`src/rtl/sipo_rx_pkg.sv`:
```
// sipo_rx_pkg: shared types, constants and helpers for the sipo_rx receiver.
//   sipo_state_e   : receiver FSM state (IDLE / SHIFT)
//   SIPO_MSB_FIRST : left_right value selecting MSB-first order
//   SIPO_LSB_FIRST : left_right value selecting LSB-first order
//   frame_len(dw)  : serial bits per frame (dw, or dw+1 when SIPO_RX_PARITY_EN is defined)
package sipo_rx_pkg;

  typedef enum logic [0:0] {
    IDLE  = 1'b0,
    SHIFT = 1'b1
  } sipo_state_e;

  localparam logic SIPO_MSB_FIRST = 1'b0;
  localparam logic SIPO_LSB_FIRST = 1'b1;

  // Number of serial samples in one frame, including the optional parity bit.
  function automatic int frame_len(input int dw);
`ifdef SIPO_RX_PARITY_EN
    return dw + 32'sd1;
`else
    return dw;
`endif
  endfunction

endpackage

```
`src/rtl/sipo_bit_cnt.sv`:
```
// sipo_bit_cnt: bit counter for the sipo_rx frame assembler.
// Ports:
//   clk, rst : clock and synchronous active-high reset
//   clr      : restart the count; with en also high the current cycle counts as the first (cnt=1)
//   en       : count one sample
//   cnt      : current count (registered)
//   tc       : high while cnt equals TC
module sipo_bit_cnt #(
  parameter int W  = 3,
  parameter int TC = 3
) (
  input  logic         clk,
  input  logic         rst,
  input  logic         clr,
  input  logic         en,
  output logic [W-1:0] cnt,
  output logic         tc
);

  localparam logic [W-1:0] ONE    = {{(W-1){1'b0}}, 1'b1};
  localparam logic [W-1:0] TC_VAL = W'(TC);

  logic [W-1:0] cnt_r;

  // Count register: clear has priority so a restart and a completion never keep a stale count.
  always_ff @(posedge clk) begin
    if (rst) begin
      cnt_r <= {W{1'b0}};
    end else if (clr) begin
      cnt_r <= en ? ONE : {W{1'b0}};
    end else if (en) begin
      cnt_r <= cnt_r + ONE;
    end else begin
      cnt_r <= cnt_r;
    end
  end

  assign cnt = cnt_r;
  assign tc  = (cnt_r == TC_VAL);

endmodule

```
`src/rtl/sipo_rx.sv`:
```
// sipo_rx: serial-in/parallel-out receiver with valid/ready output and overrun flag.
// Optional feature macro: SIPO_RX_PARITY_EN (adds an even-parity bit per frame and parity_err).
// Ports:
//   clk, rst   : clock and synchronous active-high reset
//   enb        : bit-sample enable
//   sin        : serial data in
//   start      : first bit of a word (qualified by enb); restarts a partial word
//   left_right : bit order latched with start (0 MSB first, 1 LSB first)
//   out_ready  : consumer accepts data when out_valid is high
//   ovr_clr    : clears overrun (a simultaneous new overrun wins)
//   data       : last completed word (registered)
//   out_valid  : data holds an unaccepted word
//   busy       : a word is being assembled
//   overrun    : sticky, a completed word was dropped
//   parity_err : (parity build only) parity check result loaded with data
module sipo_rx
  import sipo_rx_pkg::*;
#(
  parameter int DW = 4
) (
  input  logic          clk,
  input  logic          rst,
  input  logic          enb,
  input  logic          sin,
  input  logic          start,
  input  logic          left_right,
  input  logic          out_ready,
  input  logic          ovr_clr,
  output logic [DW-1:0] data,
  output logic          out_valid,
  output logic          busy,
  output logic          overrun
`ifdef SIPO_RX_PARITY_EN
  ,
  output logic          parity_err
`endif
);

  localparam int FL = frame_len(DW);
  localparam int CW = $clog2(DW + 1);
  localparam logic [CW-1:0] DW_IDX = CW'(DW);

`ifdef SIPO_RX_PARITY_EN
  // Even parity: the data bits XOR the parity bit must be zero.
  function automatic logic even_parity_err(input logic [DW-1:0] w, input logic p);
    return (^w) ^ p;
  endfunction
`endif

  sipo_state_e   state_r;
  sipo_state_e   state_nxt_s;

  logic [DW-1:0] sreg_r;
  logic [DW-1:0] next_sreg_s;
  logic [DW-1:0] word_s;
  logic [DW-1:0] data_r;
  logic          lr_r;
  logic          valid_r;
  logic          ovr_r;
  logic          order_s;

  logic          frame_start_s;
  logic          sample_s;
  logic          data_bit_s;
  logic          complete_s;
  logic          cnt_clr_s;
  logic          cnt_en_s;
  logic          load_s;
  logic          drop_s;
  logic [CW-1:0] cnt_s;
  logic          last_s;

  assign frame_start_s = enb & start;

  sipo_bit_cnt #(
    .W  (CW),
    .TC (FL - 1)
  ) u_bit_cnt (
    .clk (clk),
    .rst (rst),
    .clr (cnt_clr_s),
    .en  (cnt_en_s),
    .cnt (cnt_s),
    .tc  (last_s)
  );

  // FSM state register.
  always_ff @(posedge clk) begin
    if (rst) begin
      state_r <= IDLE;
    end else begin
      state_r <= state_nxt_s;
    end
  end

  // FSM next state: a qualified start always (re)enters SHIFT, even on the final-bit cycle.
  always_comb begin
    state_nxt_s = state_r;
    case (state_r)
      IDLE: begin
        if (frame_start_s) begin
          state_nxt_s = SHIFT;
        end else begin
          state_nxt_s = IDLE;
        end
      end
      SHIFT: begin
        if (frame_start_s) begin
          state_nxt_s = SHIFT;
        end else if (enb && last_s) begin
          state_nxt_s = IDLE;
        end else begin
          state_nxt_s = SHIFT;
        end
      end
      default: begin
        state_nxt_s = IDLE;
      end
    endcase
  end

  // FSM outputs: sample strobe, completion strobe and counter control.
  always_comb begin
    sample_s   = 1'b0;
    complete_s = 1'b0;
    cnt_clr_s  = 1'b0;
    cnt_en_s   = 1'b0;
    case (state_r)
      IDLE: begin
        if (frame_start_s) begin
          sample_s  = 1'b1;
          cnt_clr_s = 1'b1;
          cnt_en_s  = 1'b1;
        end else begin
          sample_s  = 1'b0;
        end
      end
      SHIFT: begin
        if (frame_start_s) begin
          sample_s  = 1'b1;
          cnt_clr_s = 1'b1;
          cnt_en_s  = 1'b1;
        end else if (enb && last_s) begin
          sample_s   = 1'b1;
          complete_s = 1'b1;
          cnt_clr_s  = 1'b1;
        end else if (enb) begin
          sample_s = 1'b1;
          cnt_en_s = 1'b1;
        end else begin
          sample_s = 1'b0;
        end
      end
      default: begin
        sample_s = 1'b0;
      end
    endcase
  end

  // The bit order of the current sample comes straight from left_right on a start cycle.
  assign order_s     = frame_start_s ? left_right : lr_r;
  assign next_sreg_s = (order_s == SIPO_LSB_FIRST) ? {sin, sreg_r[DW-1:1]}
                                                   : {sreg_r[DW-2:0], sin};
  // The parity sample (index DW) is not a data bit and leaves the shift register alone.
  assign data_bit_s  = sample_s & (frame_start_s | (cnt_s < DW_IDX));

`ifdef SIPO_RX_PARITY_EN
  assign word_s = sreg_r;
`else
  assign word_s = next_sreg_s;
`endif

  assign load_s = complete_s & (~valid_r | out_ready);
  assign drop_s = complete_s & valid_r & ~out_ready;

  // Datapath: shift register, latched order, output word, handshake and overrun flag.
  always_ff @(posedge clk) begin
    if (rst) begin
      sreg_r  <= {DW{1'b0}};
      lr_r    <= 1'b0;
      data_r  <= {DW{1'b0}};
      valid_r <= 1'b0;
      ovr_r   <= 1'b0;
    end else begin
      if (data_bit_s) begin
        sreg_r <= next_sreg_s;
      end else begin
        sreg_r <= sreg_r;
      end
      if (frame_start_s) begin
        lr_r <= left_right;
      end else begin
        lr_r <= lr_r;
      end
      if (load_s) begin
        data_r <= word_s;
      end else begin
        data_r <= data_r;
      end
      if (load_s) begin
        valid_r <= 1'b1;
      end else if (out_ready) begin
        valid_r <= 1'b0;
      end else begin
        valid_r <= valid_r;
      end
      // A new drop beats a clear on the same cycle.
      if (drop_s) begin
        ovr_r <= 1'b1;
      end else if (ovr_clr) begin
        ovr_r <= 1'b0;
      end else begin
        ovr_r <= ovr_r;
      end
    end
  end

`ifdef SIPO_RX_PARITY_EN
  logic perr_r;

  // Parity result travels with data; a dropped word leaves it untouched.
  always_ff @(posedge clk) begin
    if (rst) begin
      perr_r <= 1'b0;
    end else if (load_s) begin
      perr_r <= even_parity_err(sreg_r, sin);
    end else begin
      perr_r <= perr_r;
    end
  end

  assign parity_err = perr_r;
`endif

  assign data      = data_r;
  assign out_valid = valid_r;
  assign overrun   = ovr_r;
  assign busy      = (state_r == SHIFT);

endmodule

```
`config.mk`:
```
export PLATFORM = asap7
export DESIGN_NAME = sipo_rx
export DESIGN_NICKNAME = d
export VERILOG_FILES = /design/src/rtl/sipo_rx_pkg.sv /design/src/rtl/sipo_bit_cnt.sv /design/src/rtl/sipo_rx.sv
export SDC_FILE = /design/constraint.sdc
export NUM_CORES = 1
export LEC_CHECK = 0
export BUFFER_PORTS_ARGS = -buffer_cell BUFx2_ASAP7_75t_R
export CAP_MARGIN = 10
export CORE_MARGIN = 1.5
export CORE_UTILIZATION = 54
export CORNER = BC
export CTS_CLUSTER_SIZE = 14
export DETAILED_ROUTE_END_ITERATION = 8
export PLACE_DENSITY = 0.75
export SETUP_SLACK_MARGIN = 20.0
export SYNTH_ARGS = -nofsm -noshare
export SYNTH_HDL_FRONTEND = slang
export SYNTH_SLANG_ARGS = --single-unit
```
`constraint.sdc`:
```
# times in ps, capacitances in fF
create_clock -name clk -period 165 [get_ports clk]
set_input_delay 16.5 -clock clk [delete_from_list [all_inputs] [get_ports clk]]
set_output_delay 16.5 -clock clk [all_outputs]
set_load 0.5 [all_outputs]
```
==> out/summary.txt, run 1 <==
Run status - completed
Root Driver - BUFx2
Die area - 57.76 sq um
DP HPWL - 154.7 microns
Largest cells by area after synthesis - DFFHQNx1, OA21x2, NOR2x1, AO21x1, INVx1
Worst rel slew slack - 87.95%
Hold Crit Class - input pin to flop
WL M3 - 88 microns
Sink Count - 15
Setup bufs post-CTS - 0
Final hold vios - 0
Clock transition at path regs - 20 ps
Final wirelength - 198 microns
Least-Margin Pin Slew - 38.55 ps
Setup Viol. Count Final - 0
Hold depth - 3
Final worst slack - 24.51 ps
Vias in the first global route - 781
Vias - 812
Chip Width - 7.600 microns
# Max-Cap Violations - 0
DRT M2 WL - 84 microns
IR Drop Worst-Case VDD - 0.006782 V
Die span in y - 7.600 microns
Antenna viol nets, final - 0
Period minus WS final - 140.5 ps
Fin. max-slew vios - 0
Crit Reg-Reg Startpoint - u_bit_cnt.cnt[1]$_SDFFE_PP0P_
TritonCTS clock tree - built
Critical path class - flop to flop
Final core utilization - 69.42%
Layout area overhead - 19.00%
I/O pin cnt - 15
GP Congestion - 0.5212
Synthesis warning total - 1
Syn_nets - 99
CP Max Fanout - 4
Top cell type's share of synthesized area - 38.27%
Register area - 4.374 sq um
Placed insts - 137
Wirelength per Cell - 1.394 microns
Total of fill cells in the finished design - 131
Static Leakage - 8.249 nW
Number of port buffers - 14
Cts bufs inserted - 3
Cell row count - 16
Cell Area, Synth - 11.43 sq um
Multi-input gate area in the final layout - 5.978 sq um
Flop2flop setup slack - 25 ps
Post-Synthesis Cells - 91
Largest net degree at the start of global routing - 10
Setup tns final - 0 ps
Hold Path End - out_valid$_SDFFE_PP0P_
R2R cell count - 4
Gr ovfl total - 0
Synthesis-stage register bit count - 15
Post-synth cell types - 21
DR pass1 iterations - 2
Final instance area - 13.60 sq um
Share of cells above drive strength 1 - 41.82%
Critical Path Sink Type - flop
Hold Crit Start - out_ready
Initial core utilization - 58.33%
Power per cell area - 19,760 nW/um^2
Number of H-tree levels - 1
Critical Path RT - 189 ps
GR Util All Layers - 4.357%
CP Launch Type - flop
DRC - 0
Area leader, netlist - DFFHQNx1
CP Data Arrival Time - 165 ps
Reg2Reg Capture Point - data[1]$_SDFFE_PP0P_
Initial DRC Count - 11
ANT cells - 0
First-pass GRT wire length - 334 microns
RSZ-0062 raised after global routing - no
Non-filler cells, final - 142
Core ar. - 19.60 sq um
WL M4 - 22 microns
Placed instance area - 13.24 sq um
Worst-Skew Late Latency - 31 ps
Syn avg cell area - 0.1256 sq um
Fmax - 7118 MHz
Crit share post-route - 85.14%
Nets - 119
Clock Skews - 2.360 ps
Setup slack after placement - 23.50 ps
Via density - 5.718
Seq/Total Area, Yosys - 38.27%
Max Root-Sink Buffers - 2
==> timing repair <==
action                    CTS  global route
gates resized for setup     0             0
hold endpoints to repair    0             1
hold buffers                0             1
==> power breakdown <==
| group | switching (W) | total [W] | internal, W | leakage [nW] |
|---|---|---|---|---|
| Combinational | 0.0000237 | 0.0000474 | 0.0000236 | 5.62 |
| Sequential | 0.00000306 | 0.000145 | 0.000142 | 2.46 |
| Clock | 0.0000440 | 0.0000763 | 0.0000324 | 0.174 |
| Total | 0.0000708 | 0.000269 | 0.000198 | 8.25 |
==> area by class of cell <==
type | instances | area share, %
multi-input cells | 58 | 43.94
flip-flops and latches | 15 | 32.15
repair buffers | 18 | 9.968
well taps | 32 | 6.860
inverters | 15 | 4.930
clock buffers | 4 | 2.144
==> stage by stage <==
| step | hold WS (ps) | total power, W |
|---|---|---|
| 2_1_floorplan | 25.05 | 0.0001892 |
| 3_3_place_gp | 36.63 | 0.0001966 |
| 3_5_place_dp | 36.68 | 0.0001971 |
| 4_1_cts | 0.3720 | 0.0002690 |
| 5_1_grt | 3.713 | 0.0002764 |
| 6_report | 3.556 | 0.0002688 |
==> cell families (layout without fill, tap and decap cells) <==
family | count (synthesis) | in the layout | synth area share, %
AND/OR/NAND/NOR | 30 | 30 | 25.00
flip-flops | 15 | 15 | 38.27
buffers and inverters | 18 | 37 | 9.439
AO/OA/AOI/OAI | 28 | 28 | 27.30
==> registers in the layout, indices dropped and copies added, names as in the netlist <==
| signal | flops |
|---|---|
| out_valid | 1 |
| data | 4 |
| lr_r | 1 |
| sreg_r | 4 |
| overrun | 1 |
| u_bit_cnt.cnt | 3 |
| busy | 1 |
==> worst max-delay path, cell delays in order (launching register included) <==
cell	delay (ps)
DFFHQNx1	49
NOR2x1	18
AND3x1	27
AND3x1	21
AO22x2	17
==> synthesized netlist by cell type, drive strengths merged <==
library cell  count
NOR2             10
INV              15
AO21              7
NAND2             5
AND4              1
AOI211            1
DFFHQN           15
BUF               3
AND3              6
AO22              4
OA21              8
AOI21             3
OR3               5
OR2               2
OA211             5
OR4               1
==> worst max-delay path by stage <==
stage | startpoint | to | slack [ps] | cells past startpoint
finish | u_bit_cnt.cnt[1]$_SDFFE_PP0P_ | data[1]$_SDFFE_PP0P_ | 25 | 4
global route | u_bit_cnt.cnt[1]$_SDFFE_PP0P_ | data[1]$_SDFFE_PP0P_ | 23 | 4
CTS | u_bit_cnt.cnt[1]$_SDFFE_PP0P_ | data[1]$_SDFFE_PP0P_ | 25 | 4
detailed placement | u_bit_cnt.cnt[1]$_SDFFE_PP0P_ | data[1]$_SDFFE_PP0P_ | 24 | 4
global placement | u_bit_cnt.cnt[1]$_SDFFE_PP0P_ | data[1]$_SDFFE_PP0P_ | 25 | 4
floorplan | busy$_SDFF_PP0_ | data[1]$_SDFFE_PP0P_ | 27 | 4
==> per-layer routing <==
layer,track usage [%],up-vias,share of wire [%]
M1,-,345,-
M3,8.000,43,44
M5,1.013,0,1.0
M6,0,0,0
M7,0,-,0
M2,10.05,420,42
M4,2.278,4,11
==> placed cells by master (no fill, tap or decap), drive strengths merged <==
cell,count
NOR2,10
NAND2,5
AND4,1
OA21,8
OA211,5
AOI211,1
AO21,7
DFFHQN,15
AO22,4
INV,15
AOI21,3
OR4,1
BUF,22
AND3,6
OR2,2
OR3,5
Note: power is estimated with default switching activity, not from simulation.
==> inputs of run 2 (changes only) <==
Settings changed: CELL_PAD_IN_SITES_DETAIL_PLACEMENT set to 1, CELL_PAD_IN_SITES_GLOBAL_PLACEMENT set to 2, CORE_UTILIZATION 54 to 35, PLACE_DENSITY 0.75 to 0.76.
==> run 2 against run 1 <==
  * Critical path depth stayed put
  * Utilization is 23 points lower
  * Sequential share of layout area is 1.1 points lower
  * Register-to-register slack hardly changed
  * Count of clock-buffer cells in the layout stayed put
  * Routed wire length is 12% higher
  * Final area is 3.6% higher
  * Critical path type unchanged
  * First-iteration DRC count is 18% lower
  * Global-route usage is 0.81 points lower
  * Sequential cell count stayed put
  * Combinational power is 5.7% higher
==> out/summary.txt, run 2 (synthesized netlist as in run 1, its figures left out) <==
Largest net degree at the start of global routing - 10
Antenna viol nets, final - 0
Switching share of power - 27.00%
Worst-Skew Late Latency - 32 ps
IR Drop Worst-Case VDD - 0.008049 V
Vias in the first global route - 788
RSZ-0062 raised after global routing - no
Root Driver - BUFx2
GR Util All Layers - 3.544%
Via density - 5.516
Setup tns final - 0 ps
Seq pwr share - 52.9%
Share of cells above drive strength 1 - 43.36%
Comb pwr share - 18.3%
CP Max Fanout - 4
GP Congestion - 0.4751
Nets - 122
Static Leakage - 8.600 nW
DRC - 0
Int Power - 0.0001998 W
Gr ovfl total - 0
Final worst slack - 25.95 ps
Critical path class - flop to flop
Max Root-Sink Buffers - 2
CP Data Arrival Time - 164 ps
Initial DRC Count - 9
Commonest non-fill, non-tap cell in the layout - BUFx2
Vias - 844
Layout area overhead - 23.34%
Hold Crit Class - input pin to flop
Hold slack final - 2.911 ps
Final wirelength - 221 microns
CP Launch Type - flop
Most frequent cells in the layout - BUFx2, DFFHQNx1, INVx1, NOR2x1, OA21x2
Fmax - 7192 MHz
Critical Path RT - 190 ps
DP HPWL - 173.2 microns
Fin. max-slew vios - 0
Final hold vios - 0
Setup Viol. Count Final - 0
Total of fill cells in the finished design - 213
TritonCTS clock tree - built
Psw - 0.00007389 W
Number of port buffers - 14
Critical Path Sink Type - flop
Chip Width - 8.714 microns
ANT cells - 0
Core ar. - 30.62 sq um
Run status - completed
I/O pin cnt - 15
# Max-Cap Violations - 0
Worst rel slew slack - 87.80%
Post-cts resize count - 0
Crit share post-route - 84.27%
Cell row count - 20
Sink Count - 15
DR pass1 iterations - 2
Clock Skews - 2.525 ps
Least-Margin Pin Slew - 39.05 ps
Power per cell area - 19,410 nW/um^2
Clock transition at path regs - 21 ps
Period minus WS final - 139.1 ps
Cts bufs inserted - 3
Number of H-tree levels - 1
Clock power frac - 28.8%
Wirelength per Cell - 1.444 microns
First-pass GRT wire length - 361 microns
Setup slack after placement - 22.20 ps
Initial core utilization - 37.33%
Die area - 75.93 sq um
Die span in y - 8.714 microns
## run 2: cell types whose count changed in the layout (fill, tap and decap cells not counted), sizes merged
cell and delta:
BUF +3
## run 2: critical path, stage by stage, from the launching register on
cell      delay (ps)
DFFHQNx1          48
NOR2x1            17
AND3x1            27
AND3x1            22
AO22x2            17
## run 2: through the flow
step,utilization (%),std cells,cell area (sq um),power [W]
floorplan,-,91,11.43,0.0001892
global placement,44.00,145,13.47,0.0001972
detailed placement,44.00,145,13.47,0.0001975
CTS,44.95,149,13.76,0.0002712
global route,46.05,153,14.10,0.0002802
finish,46.05,153,14.10,0.0002737
## run 2: what timing repair did
action | in CTS | in global routing
hold buffers | 0 | 1
setup buffers | 0 | 3
hold endpoints to repair | 0 | 1
setup endpoints to repair | 0 | 2
## run 2: per-layer routing
layer | GRT usage (%) | vias to the layer above | wire length, microns
M1 | - | 351 | -
M2 | 7.934 | 442 | 91
M3 | 6.581 | 44 | 99
M4 | 1.904 | 7 | 26
M5 | 0.9130 | 0 | 4
M6 | 0 | 0 | 0
M7 | 0 | - | 0
## run 2: worst paths after layout
path                            startpoint                             to  slack, ps  cells after the start
max          u_bit_cnt.cnt[0]$_SDFFE_PP0P_           data[1]$_SDFFE_PP0P_         26                      4
min                              out_ready         out_valid$_SDFFE_PP0P_          3                      3
max reg2reg  u_bit_cnt.cnt[0]$_SDFFE_PP0P_           data[1]$_SDFFE_PP0P_         26                      4
min reg2reg  u_bit_cnt.cnt[2]$_SDFFE_PP0P_  u_bit_cnt.cnt[2]$_SDFFE_PP0P_         45                      1
## run 2: power groups by stage
stage	Combinational [W]	Clock (W)	Sequential (W)
after global placement	0.0000469	0	0.000150
after detailed placement	0.0000472	0	0.000150
after CTS	0.0000473	0.0000789	0.000145
after floorplan	0.0000385	0	0.000151
final	0.0000501	0.0000789	0.000145
after global routing	0.0000523	0.0000831	0.000145
## run 2: final cells by class
class / instances / area, sq um / share of cell area, %
sequential: 15 / 4.374 / 31.02
multi-input combinational: 58 / 5.978 / 42.40
clock buffer: 4 / 0.2916 / 2.068
inverter: 15 / 0.6707 / 4.757
tap: 40 / 1.166 / 8.273
timing repair buffer: 21 / 1.618 / 11.48
==> inputs of run 3 (changes only) <==
Settings changed: CORE_UTILIZATION 35 to 31, PLACE_DENSITY 0.76 to 0.71.
Clock period 165 ps to 120 ps, I/O delays scaled along.
==> run 3 against run 2 <==
  * The run now ends with setup timing unresolved
  * Global-route usage increased by 0.31 points
  * Sequential power rose by 37%
  * Routed wire length grew 5.4%
  * Die area increased by 8.4%
  * Worst setup slack got worse by 34 ps
  * Sequential cell count unchanged
  * Critical path depth unchanged
  * Largest power group unchanged
==> out/summary.txt, run 3 (synthesized netlist as in run 1, its figures left out) <==
Number of H-tree levels - 1
I/O pin cnt - 15
Clock power frac - 27.7%
TritonCTS clock tree - built
Fmax - 7793 MHz
DP HPWL - 185.9 microns
Sink Count - 15
Worst-Skew Late Latency - 32 ps
Wirelength per Cell - 1.363 microns
Final hold vios - 0
Comb pwr share - 20.6%
Via density - 5.462
RSZ-0062 raised after global routing - yes
Largest net degree at the start of global routing - 10
Share of cells above drive strength 1 - 54.33%
Failing checks - setup timing
Initial DRC Count - 0
Setup tns final - -63.43 ps
Least-Margin Pin Slew - 37.49 ps
Number of port buffers - 14
Layout area overhead - 39.28%
# Max-Cap Violations - 0
First-pass GRT wire length - 394 microns
ANT cells - 0
GR Util All Layers - 3.851%
Seq pwr share - 51.7%
Nets - 136
Critical Path RT - 144 ps
Setup Viol. Count Final - 11
Clock Skews - 2.846 ps
Final wirelength - 233 microns
Die area - 82.30 sq um
Crit share post-route - 106.9%
Int Power - 0.0002821 W
Initial core utilization - 31.82%
Clock transition at path regs - 21 ps
Worst rel slew slack - 88.29%
Most frequent cells in the layout - BUFx3, INVx1, DFFHQNx1, BUFx2, NOR2x1
Final core utilization - 44.32%
Power per cell area - 24,170 nW/um^2
Commonest non-fill, non-tap cell in the layout - BUFx3
Period minus WS final - 128.3 ps
IR Drop Worst-Case VDD - 0.005426 V
DRC - 0
CP Data Arrival Time - 153 ps
Critical Path Sink Type - flop
Core ar. - 35.93 sq um
Static Leakage - 10.82 nW
Root Driver - BUFx2
Critical path class - flop to flop
Final worst slack - -8.328 ps
Gr ovfl total - 0
Run status - finished with violations
DR pass1 iterations - 1
Die span in y - 9.072 microns
Switching share of power - 26.69%
CP Launch Type - flop
GP Congestion - 0.4649
Vias in the first global route - 905
Max Root-Sink Buffers - 2
Vias - 934
Cell row count - 22
CP Max Fanout - 4
Hold Crit Class - input pin to flop
Antenna viol nets, final - 0
Chip Width - 9.072 microns
Fin. max-slew vios - 0
Cts bufs inserted - 3
Psw - 0.0001027 W
run 3: layout make-up:
class                      count  area, sq um
timing repair buffer          35        2.945
clock buffer                   4       0.2916
inverter                      15       0.6707
sequential                    15        4.389
tap                           44        1.283
multi-input combinational     58        6.342
fill                         261        20.00
run 3: worst max-delay path: stages, from the launching register on:
cell      delay (ps)
DFFHQNx1          43
NOR2x1            16
AND3x4            24
NAND2x1           13
OA211x2           22
run 3: final timing paths:
check / start / to / slack, ps / cells after the start
worst max-delay path: u_bit_cnt.cnt[1]$_SDFFE_PP0P_ / data[3]$_SDFFE_PP0P_ / -8 / 4
worst min-delay path: rst / overrun$_SDFFE_PP0P_ / 4 / 3
worst max register to register: u_bit_cnt.cnt[1]$_SDFFE_PP0P_ / data[3]$_SDFFE_PP0P_ / -8 / 4
worst min register to register: overrun$_SDFFE_PP0P_ / overrun$_SDFFE_PP0P_ / 48 / 2
run 3: metrics by stage:
step | hold WS (ps) | worst slack, ps | cells | cell area (sq um) | power (W)
CTS | 3.545 | -9.296 | 170 | 15.78 | 0.0003863
floorplan | 20.55 | -14.99 | 91 | 11.63 | 0.0002619
finish | 4.040 | -8.328 | 171 | 15.92 | 0.0003848
global placement | 32.03 | -14.96 | 158 | 14.58 | 0.0002813
global route | 4.044 | -12.33 | 171 | 15.92 | 0.0003954
detailed placement | 32.01 | -16.31 | 158 | 14.58 | 0.0002819
run 3: layer usage:
metal	wire length, microns	global-route usage, %	vias up
M1	-	-	379
M2	102	8.621	512
M3	104	6.917	32
M4	18	1.901	11
M5	7	1.442	0
M6	0	0	0
M7	0	0	-
run 3: power by group through the flow:
stage	clock network (W)	registers (W)	logic [W]
2_1_floorplan	0	0.000208	0.0000544
3_3_place_gp	0	0.000206	0.0000750
3_5_place_dp	0	0.000206	0.0000756
4_1_cts	0.000108	0.000199	0.0000792
5_1_grt	0.000114	0.000199	0.0000824
6_report	0.000107	0.000199	0.0000792
run 3: timing repair:
item / 4_1_cts / 5_1_grt
setup buffers: 7 / 1
endpoints found under the setup margin: 22 / 22
pin swaps: 10 / 2
hold endpoints to repair: 1 / 0
cloned: 0 / 0
resized for setup: 9 / 1
hold buffers: 1 / 0
